## src/rtl/dmem_arbiter.sv

```systemverilog
// Two-port arbiter/sequencer for the shared single-port data memory: round-robin with lock.
// Optional starvation guard on locks is enabled by defining DMEM_ARB_STARVE_GUARD_EN.
module dmem_arbiter #(
    parameter int ADDR_W     = 32,
    parameter int DATA_W     = 32,
    parameter int STARVE_MAX = 8
) (
    input  logic              clk,
    input  logic              rst,
    input  logic              req0_valid_i,
    input  logic              req0_we_i,
    input  logic [ADDR_W-1:0] req0_addr_i,
    input  logic [3:0]        req0_be_i,
    input  logic [DATA_W-1:0] req0_wdata_i,
    input  logic              req0_lock_i,
    output logic              req0_ready_o,
    output logic              req0_rvalid_o,
    output logic [DATA_W-1:0] req0_rdata_o,
    input  logic              req1_valid_i,
    input  logic              req1_we_i,
    input  logic [ADDR_W-1:0] req1_addr_i,
    input  logic [3:0]        req1_be_i,
    input  logic [DATA_W-1:0] req1_wdata_i,
    input  logic              req1_lock_i,
    output logic              req1_ready_o,
    output logic              req1_rvalid_o,
    output logic [DATA_W-1:0] req1_rdata_o,
    output logic [ADDR_W-1:0] mem_addr_o,
    output logic              mem_wr_en_o,
    output logic [DATA_W-1:0] mem_wr_data_o,
    output logic [3:0]        mem_byte_en_o,
    input  logic [DATA_W-1:0] mem_rd_data_i
);
    typedef enum logic [1:0] {LK_NONE = 2'd0, LK_P0 = 2'd1, LK_P1 = 2'd2} lock_e;

    logic [1:0]             valid, we, lock;
    logic [1:0][ADDR_W-1:0] addr;
    logic [1:0][DATA_W-1:0] wdata;
    logic [1:0][3:0]        be;

    assign valid = {req1_valid_i, req0_valid_i};
    assign we    = {req1_we_i, req0_we_i};
    assign lock  = {req1_lock_i, req0_lock_i};
    assign addr  = {req1_addr_i, req0_addr_i};
    assign wdata = {req1_wdata_i, req0_wdata_i};
    assign be    = {req1_be_i, req0_be_i};

    logic                   last_gnt_q, last_gnt_d;
    lock_e                  lock_own_q, lock_own_d;
    logic [1:0]             rvalid_q;
    logic [1:0][DATA_W-1:0] rdata_q;

    logic own_idx, lock_hold, lock_denied, lock_ovr;
    logic gnt_any, gnt_idx, be_legal;

    assign own_idx     = (lock_own_q == LK_P1);
    assign lock_hold   = (lock_own_q != LK_NONE) && valid[own_idx];
    assign lock_denied = lock_hold && valid[~own_idx];

`ifdef DMEM_ARB_STARVE_GUARD_EN
    localparam int CNT_W = $clog2(STARVE_MAX + 1);
    logic [CNT_W-1:0] starve_cnt_q, starve_cnt_d;

    // Once the non-owner has waited STARVE_MAX locked cycles, it wins and the lock is broken.
    assign lock_ovr     = lock_denied && (starve_cnt_q == CNT_W'(STARVE_MAX));
    assign starve_cnt_d = (lock_denied && !lock_ovr) ? starve_cnt_q + 1'b1 : '0;

    always_ff @(posedge clk or posedge rst) begin
        if (rst) starve_cnt_q <= '0;
        else     starve_cnt_q <= starve_cnt_d;
    end
`else
    assign lock_ovr = 1'b0;
`endif

    always_comb begin
        gnt_any = 1'b0;
        gnt_idx = 1'b0;
        if (lock_ovr) begin
            gnt_any = 1'b1;
            gnt_idx = ~own_idx;
        end else if (lock_hold) begin
            gnt_any = 1'b1;
            gnt_idx = own_idx;
        end else if (valid[0] && valid[1]) begin
            gnt_any = 1'b1;
            gnt_idx = ~last_gnt_q;
        end else if (valid[0]) begin
            gnt_any = 1'b1;
            gnt_idx = 1'b0;
        end else if (valid[1]) begin
            gnt_any = 1'b1;
            gnt_idx = 1'b1;
        end
    end

    assign be_legal = (be[gnt_idx] == 4'b0001) || (be[gnt_idx] == 4'b0011) ||
                      (be[gnt_idx] == 4'b1111);

    assign req0_ready_o = gnt_any && !gnt_idx;
    assign req1_ready_o = gnt_any && gnt_idx;

    // Illegal byte enables still get a grant, but the store never reaches the array.
    assign mem_addr_o    = gnt_any ? addr[gnt_idx]  : '0;
    assign mem_wr_data_o = gnt_any ? wdata[gnt_idx] : '0;
    assign mem_byte_en_o = gnt_any ? be[gnt_idx]    : 4'b0000;
    assign mem_wr_en_o   = gnt_any && we[gnt_idx] && be_legal;

    always_comb begin
        last_gnt_d = last_gnt_q;
        lock_own_d = LK_NONE;
        if (gnt_any) begin
            last_gnt_d = gnt_idx;
            if (lock[gnt_idx] && !lock_ovr) lock_own_d = gnt_idx ? LK_P1 : LK_P0;
        end
    end

    always_ff @(posedge clk or posedge rst) begin
        if (rst) begin
            last_gnt_q <= 1'b1;
            lock_own_q <= LK_NONE;
        end else begin
            last_gnt_q <= last_gnt_d;
            lock_own_q <= lock_own_d;
        end
    end

    always_ff @(posedge clk or posedge rst) begin
        if (rst) begin
            rvalid_q <= '0;
            rdata_q  <= '0;
        end else begin
            for (int p = 0; p < 2; p++) begin
                rvalid_q[p] <= gnt_any && (gnt_idx == 1'(p)) && !we[p];
                if (gnt_any && (gnt_idx == 1'(p)) && !we[p]) rdata_q[p] <= mem_rd_data_i;
            end
        end
    end

    assign req0_rvalid_o = rvalid_q[0];
    assign req1_rvalid_o = rvalid_q[1];
    assign req0_rdata_o  = rdata_q[0];
    assign req1_rdata_o  = rdata_q[1];
endmodule

```

## config.mk

```make
export PLATFORM = ihp-sg13g2
export DESIGN_NAME = dmem_arbiter
export DESIGN_NICKNAME = d
export VERILOG_FILES = /design/src/rtl/dmem_arbiter.sv
export SDC_FILE = /design/constraint.sdc
export NUM_CORES = 1
export LEC_CHECK = 0
export BUFFER_PORTS_ARGS = -buffer_cell sg13g2_buf_4
export CAP_MARGIN = 15
export CORE_MARGIN = 24
export CORE_UTILIZATION = 42
export CTS_BUF_LIST = sg13g2_buf_4
export CTS_CLUSTER_DIAMETER = 150
export DETAILED_ROUTE_END_ITERATION = 7
export PLACE_DENSITY = 0.84
export SLEW_MARGIN = 30
export SYNTH_ARGS = -nofsm -noshare
export SYNTH_HDL_FRONTEND = slang
export SYNTH_SLANG_ARGS = --single-unit
```

## constraint.sdc

```tcl
create_clock -name clk -period 1.9 [get_ports clk]
set_input_delay 0.095 -clock clk [delete_from_list [all_inputs] [get_ports clk]]
set_output_delay 0.095 -clock clk [all_outputs]
set_load 0.02 [all_outputs]
```

==> impl_metrics.json, run 1 <==
{
  "outcome": "complete, but fails checks",
  "violations": "fanout limit",
  "tns_ns": 0,
  "place_hpwl_um": 23900,
  "synth_ff_type": "dfrbpq_1",
  "hold_path.class": "primary input to flop",
  "rsz0062_at_grt": "no",
  "tightestPinTransition_ns": 0.235,
  "ys_seq_elements": 69,
  "avgSynthCellArea_sq_um": 19.7,
  "track_usage_pct": 12.7,
  "fanout_violations": 1,
  "viasPerCell": 5.49,
  "drive_above_1_share_pct": 47.2,
  "syn-cell-area_sq_mm": 0.00615,
  "p_per_area_mw_per_mm2": 409,
  "synthXorXnorAreaFrac_pct": 0,
  "wl_um": 28400,
  "cts_tree": "done",
  "root_buffer": "buf_4",
  "period_minus_slack_ns": 1.70,
  "grt-ovfl-total": 0,
  "slew_viol_final": 0,
  "areaGrowthSynthToFinish_pct": 87.8,
  "drtIter0Drc": 218,
  "syn_nets": 489,
  "floorplan.initialDensity_pct": 43.4,
  "end_kind": "output port",
  "io_pins": 313,
  "ys_types": 18,
  "ant_nets": 0,
  "finalNetCount": 874,
  "yosysTopAreaCell": "dfrbpq_1",
  "netlist_top_cells_count": "inv_1, dfrbpq_1, a22oi_1",
  "synth_warnings": 1,
  "synthCells": 313,
  "slew_headroom_pct": 90.6,
  "antenna_found_initial": 0,
  "synth_area_leaders": "dfrbpq_1, mux2_1, a22oi_1",
  "power_leakage_nw": 304,
  "ir_worst_vdd_v": 0.00583,
  "port_buffers": 312,
  "start_kind": "primary input",
  "htreeDepth": 4,
  "drc": 0,
  "synth_comb_area_leader": "multiplexers",
  "min_period_over_period_pct": 89.7,
  "antennaDiodeCount": 0,
  "gp_congestion": 0.762,
  "die_width_um": 169,
  "die_area_sq_mm": 0.0286,
  "path_class": "primary input to output port",
  "taps": 0,
  "synth_top_cell_area_share_pct": 55.0,
  "grt_pass1_vias": 4058,
  "grt_first_pass_wirelength_um": 37100,
  "fill_cells": 491,
  "core-area_sq_mm": 0.0142,
  "num_vias": 3880,
  "clock_latency_ns": 0.28,
  "dp.cells": 645,
  "rows": 31,
  "drv_cap": 0,
  "synthMuxAreaShare_pct": 18.9,
  "post-synth-top-count-cell": "inv_1",
  "synth-compound-area-share_pct": 12.8,
  "ys_seq_area_share_pct": 55.0,
  "die_y_um": 169,
  "fin_skew_ns": 0.00742,
  "grt_max_degree": 17,
  "routedWlPerCell_um": 40.2,
  "finalHoldViolCount": 0,
  "setup_violations": 0,
  "crit_path_max_fanout": 8,
  "drt_pass1_iterations": 4,
  "synthSimpleGateAreaFrac_pct": 1.98,
  "clk_pin_slew_worst_paths_ns": 0.04,
  "cp.arrival_ns": 1.61,
  "worstPathRequired_ns": 1.80,
  "cts_sinks": 69,
  "fin_cells": 707,
  "cts_buffers": 17,
  "ctsLongestPathBuffers": 2,
  "max_freq_mhz": 587,
  "total_power_mw": 4.73
}
## state kept, by name (all words and copies together), names as in the netlist
register and cells:
rvalid_q 2, last_gnt_q 1, req1_rdata_o 32, req0_rdata_o 32, lock_own_q 2
## metrics by stage
step	cell area, sq um	utilization, %	hold WS (ns)	setup WS, ns
3_5_place_dp	10700	75.4	0.256	0.401
2_1_floorplan	6150	-	0.182	0.393
5_1_grt	11600	81.5	0.00546	0.0575
4_1_cts	11100	78.4	0.00124	0.160
6_report	11600	81.5	0.0226	0.196
3_3_place_gp	10700	75.4	0.250	0.468
## critical path, stage by stage
cell and delay (ns):
dlygate4sd3_1 0.37, buf_4 0.08, nor2b_1 0.05, a21o_1 0.15, buf_1 0.18, buf_1 0.19
buf_1 0.20, a22oi_1 0.12, inv_1 0.05, buf_4 0.11
## repair_timing
item | in CTS | in global routing
hold endpoints to repair | 7 | 44
gates resized for setup | 0 | 1
setup endpoints to repair | 0 | 1
hold buffers | 7 | 27
setup buffers | 0 | 0
## path summary, 6_finish.rpt
kind	from	end	slack [ns]	cells past startpoint
max in group asynchronous	rst	req0_rdata_o[0]	1.19	4
hold reg to reg	last_gnt_q	last_gnt_q	0.29	2
min in group asynchronous	rst	req1_rdata_o[31]	0.17	2
hold / removal	mem_rd_data_i[1]	req0_rdata_o[1]	0.02	2
setup / recovery	req0_valid_i	mem_wr_data_o[29]	0.20	10
setup reg to reg	last_gnt_q	req0_rdata_o[16]	0.51	6
## final cells by class
class	instances	area [sq um]	share of cell area [%]
Clock inverter	11	59.9	0.518
Clock buffer	17	247	2.14
Multi-Input combinational cell	149	2080	18.0
Timing Repair Buffer	390	5410	46.8
Inverter	71	386	3.34
Sequential cell	69	3380	29.3
## metal layers
layer / vias up / global-route usage (%) / routed length, um
Metal1: 1912 / - / -
Metal2: 1857 / 27.7 / 13500
Metal3: 103 / 23.3 / 14300
Metal4: 8 / 0 / 401
Metal5: - / 0 / 112
## report_power, final
group | internal (mW) | total, mW | switching, mW
registers | 2.32 | 2.44 | 0.123
clock network | 0.343 | 0.698 | 0.356
logic | 0.863 | 1.59 | 0.724
total | 3.53 | 4.73 | 1.20
## placed cells by master (no fill, tap or decap), drive strengths merged, types with 2 or more instances in the layout
cell type      n
o21ai          2
nand3          2
dlygate4sd3   34
nand4          2
nor2b          4
a22oi         68
a21oi          2
and2           2
inv           82
dfrbpq        69
buf          373
mux2          64
## kinds of logic after synthesis
kind of cell           count (synthesis)
AO/OA/AOI/OAI                         73
flip-flops                            69
multiplexers                          64
AND/OR/NAND/NOR                       12
buffers and inverters                 95
(Power assumes the default switching activity.)
==> run 2: changes to the inputs <==
--- a/config.mk
+++ b/config.mk
@@ -5,14 +5,14 @@
 export SDC_FILE = /design/constraint.sdc
 export NUM_CORES = 1
 export LEC_CHECK = 0
+export ABC_AREA = 1
 export BUFFER_PORTS_ARGS = -buffer_cell sg13g2_buf_4
 export CAP_MARGIN = 15
 export CORE_MARGIN = 24
-export CORE_UTILIZATION = 42
+export CORE_UTILIZATION = 25
 export CTS_BUF_LIST = sg13g2_buf_4
 export CTS_CLUSTER_DIAMETER = 150
 export DETAILED_ROUTE_END_ITERATION = 7
-export PLACE_DENSITY = 0.84
 export SLEW_MARGIN = 30
 export SYNTH_ARGS = -nofsm -noshare
 export SYNTH_HDL_FRONTEND = slang
==> impl_metrics.json, run 2 <==
{
  "period_minus_slack_ns": 1.58,
  "worstPathRequired_ns": 1.80,
  "setup_violations": 0,
  "ys_seq_area_share_pct": 51.7,
  "synthCells": 422,
  "drive_above_1_share_pct": 41.3,
  "critPathMaxStageDelay_ns": 0.18,
  "htreeDepth": 4,
  "tns_ns": 0,
  "worst-path-stages": 9,
  "crit_path_max_fanout": 8,
  "syn-cell-area_sq_mm": 0.00654,
  "track_usage_pct": 7.51,
  "routedLengthmetal2_um": 13500,
  "metal3WireLength_um": 11500,
  "routedWlPerCell_um": 30.9,
  "ir_worst_vdd_v": 0.00438,
  "critPathBufInv": 4,
  "hold_path.class": "primary input to flop",
  "slowest_stage": "dfrbpq_1",
  "wl_metal4_um": 255,
  "cts_sinks": 69,
  "r2r_cells": 8,
  "core-area_sq_mm": 0.0256,
  "postCtsSetupBuffers": 0,
  "floorplan.initialDensity_pct": 25.5,
  "finalHoldViolCount": 0,
  "cp.arrival_ns": 1.49,
  "crit_top_cell": "buf_1",
  "min_period_over_period_pct": 83.3,
  "drt_pass1_iterations": 4,
  "critPathTopFamily": "buffers and inverters",
  "grt_max_degree": 17,
  "rows": 42,
  "fanout_violations": 1,
  "port_buffers": 312,
  "tightestPinTransition_ns": 0.456,
  "grt_pass1_vias": 4503,
  "max_freq_mhz": 632,
  "clock_latency_ns": 0.28,
  "num_vias": 4041,
  "netlist_top_cells_count": "nand2_1, inv_1, o21ai_1",
  "ctsLongestPathBuffers": 2,
  "gp_congestion": 0.602,
  "areaGrowthSynthToFinish_pct": 84.0,
  "slew_headroom_pct": 81.8,
  "place_hpwl_um": 22000,
  "die_area_sq_mm": 0.0440,
  "power_leakage_nw": 964,
  "fin_skew_ns": 0.00351,
  "post-synth-top-count-cell": "nand2_1",
  "grt_first_pass_wirelength_um": 35800,
  "die_y_um": 210,
  "syn_nets": 598,
  "synth_ff_type": "dfrbpq_1",
  "wl_um": 25300,
  "antennaDiodeCount": 0,
  "antenna_found_initial": 0,
  "ys_seq_elements": 69,
  "viasPerCell": 4.94,
  "final_common_cell": "buf_4",
  "layout_common_cells": "buf_4, inv_1, nand2_1",
  "taps": 0,
  "synth_top_cell_area_share_pct": 51.7,
  "crit_chain": "nor2_1, nor2_1, a21oi_2, buf_1, buf_1, buf_1, nand2_1, o21ai_1, buf_4",
  "finalNetCount": 985,
  "drc": 0,
  "start_kind": "flop",
  "grt-ovfl-total": 0,
  "whs_ns": 0.0179,
  "avgSynthCellArea_sq_um": 15.5,
  "cts_tree": "done",
  "synth_area_leaders": "dfrbpq_1, mux2_1, o21ai_1",
  "slew_viol_final": 0,
  "cts_buffers": 17,
  "root_buffer": "buf_4",
  "violations": "fanout limit",
  "outcome": "complete, but fails checks",
  "drv_cap": 0,
  "fill_cells": 1513,
  "synth_warnings": 1,
  "ys_types": 17,
  "rsz0062_at_grt": "no",
  "end_kind": "output port",
  "p_per_area_mw_per_mm2": 371,
  "path_class": "flop to output port",
  "ff2ff_setup_slack_ns": 0.55,
  "drtIter0Drc": 134,
  "clk_pin_slew_worst_paths_ns": 0.04,
  "yosysTopAreaCell": "dfrbpq_1",
  "ant_nets": 0,
  "die_width_um": 210,
  "worstHoldPathCells": 3,
  "io_pins": 313
}
## run 2: cell count changes after synthesis, moves of 4 or more
| cell | change |
|---|---|
| a22oi_1 | -68 |
| nand2_1 | +94 |
| buf_8 | -6 |
| mux2_1 | -18 |
| buf_2 | +9 |
| inv_1 | +14 |
| o21ai_1 | +80 |
| nor2_1 | +7 |
| buf_1 | -4 |
## run 2: where the power goes
group / switching [mW] / internal, mW
combinational: 0.629 / 0.761
sequential: 0.100 / 2.28
clock: 0.351 / 0.343
total: 1.08 / 3.38
## run 2: routing by layer
metal / GRT usage (%) / part of all wire (%)
Metal2: 18.2 / 54
Metal3: 12.4 / 45
Metal4: 0.0790 / 1.0
Metal5: 0 / 0.0079
## run 2: timing repair
item                      CTS  global route
hold buffers               30             2
gates resized for setup     0             0
hold endpoints to repair   54             4
## run 2: layout make-up
cell class / count / area (sq um) / share of cell area, %
Sequential cell: 69 / 3380 / 28.1
Inverter: 85 / 463 / 3.84
Multi-Input combinational cell: 245 / 2470 / 20.5
Clock inverter: 11 / 59.9 / 0.497
Timing Repair Buffer: 391 / 5420 / 45.0
Clock buffer: 17 / 247 / 2.05
## run 2: kinds of logic after synthesis
group / Yosys count / synth area share [%]
and+or+nand+nor: 112 / 12.9
buffers and inverters: 108 / 10.5
AOI/OAI and AO/OA: 87 / 12.1
DFF: 69 / 51.7
muxes: 46 / 12.8
## run 2: worst paths after layout
kind | startpoint | to
setup / recovery | lock_own_q[1] | mem_wr_data_o[15]
hold / removal | mem_rd_data_i[25] | req1_rdata_o[25]
setup reg to reg | last_gnt_q | req1_rdata_o[23]
hold reg to reg | req0_rdata_o[22] | req0_rdata_o[22]
max in group asynchronous | rst | req0_rdata_o[17]
min in group asynchronous | rst | req0_rdata_o[20]
## run 2: worst reg2reg max path, stage by stage, from the launching register on
cell      delay (ns)
dfrbpq_1        0.19
inv_1           0.04
nand2_1         0.04
nand2_1         0.06
nand2_2         0.06
nand3b_1        0.39
buf_8           0.20
buf_1           0.14
o21ai_1         0.10
## run 2: stage by stage
step	area, sq um	setup slack [ns]	total power, mW	util (%)	instances
5_1_grt	12000	0.147	4.66	47.0	818
3_5_place_dp	11200	0.558	3.76	43.8	758
6_report	12000	0.318	4.47	47.0	818
4_1_cts	12000	0.283	4.50	46.9	816
2_1_floorplan	6540	0.393	2.93	-	422
3_3_place_gp	11200	0.631	3.75	43.8	758
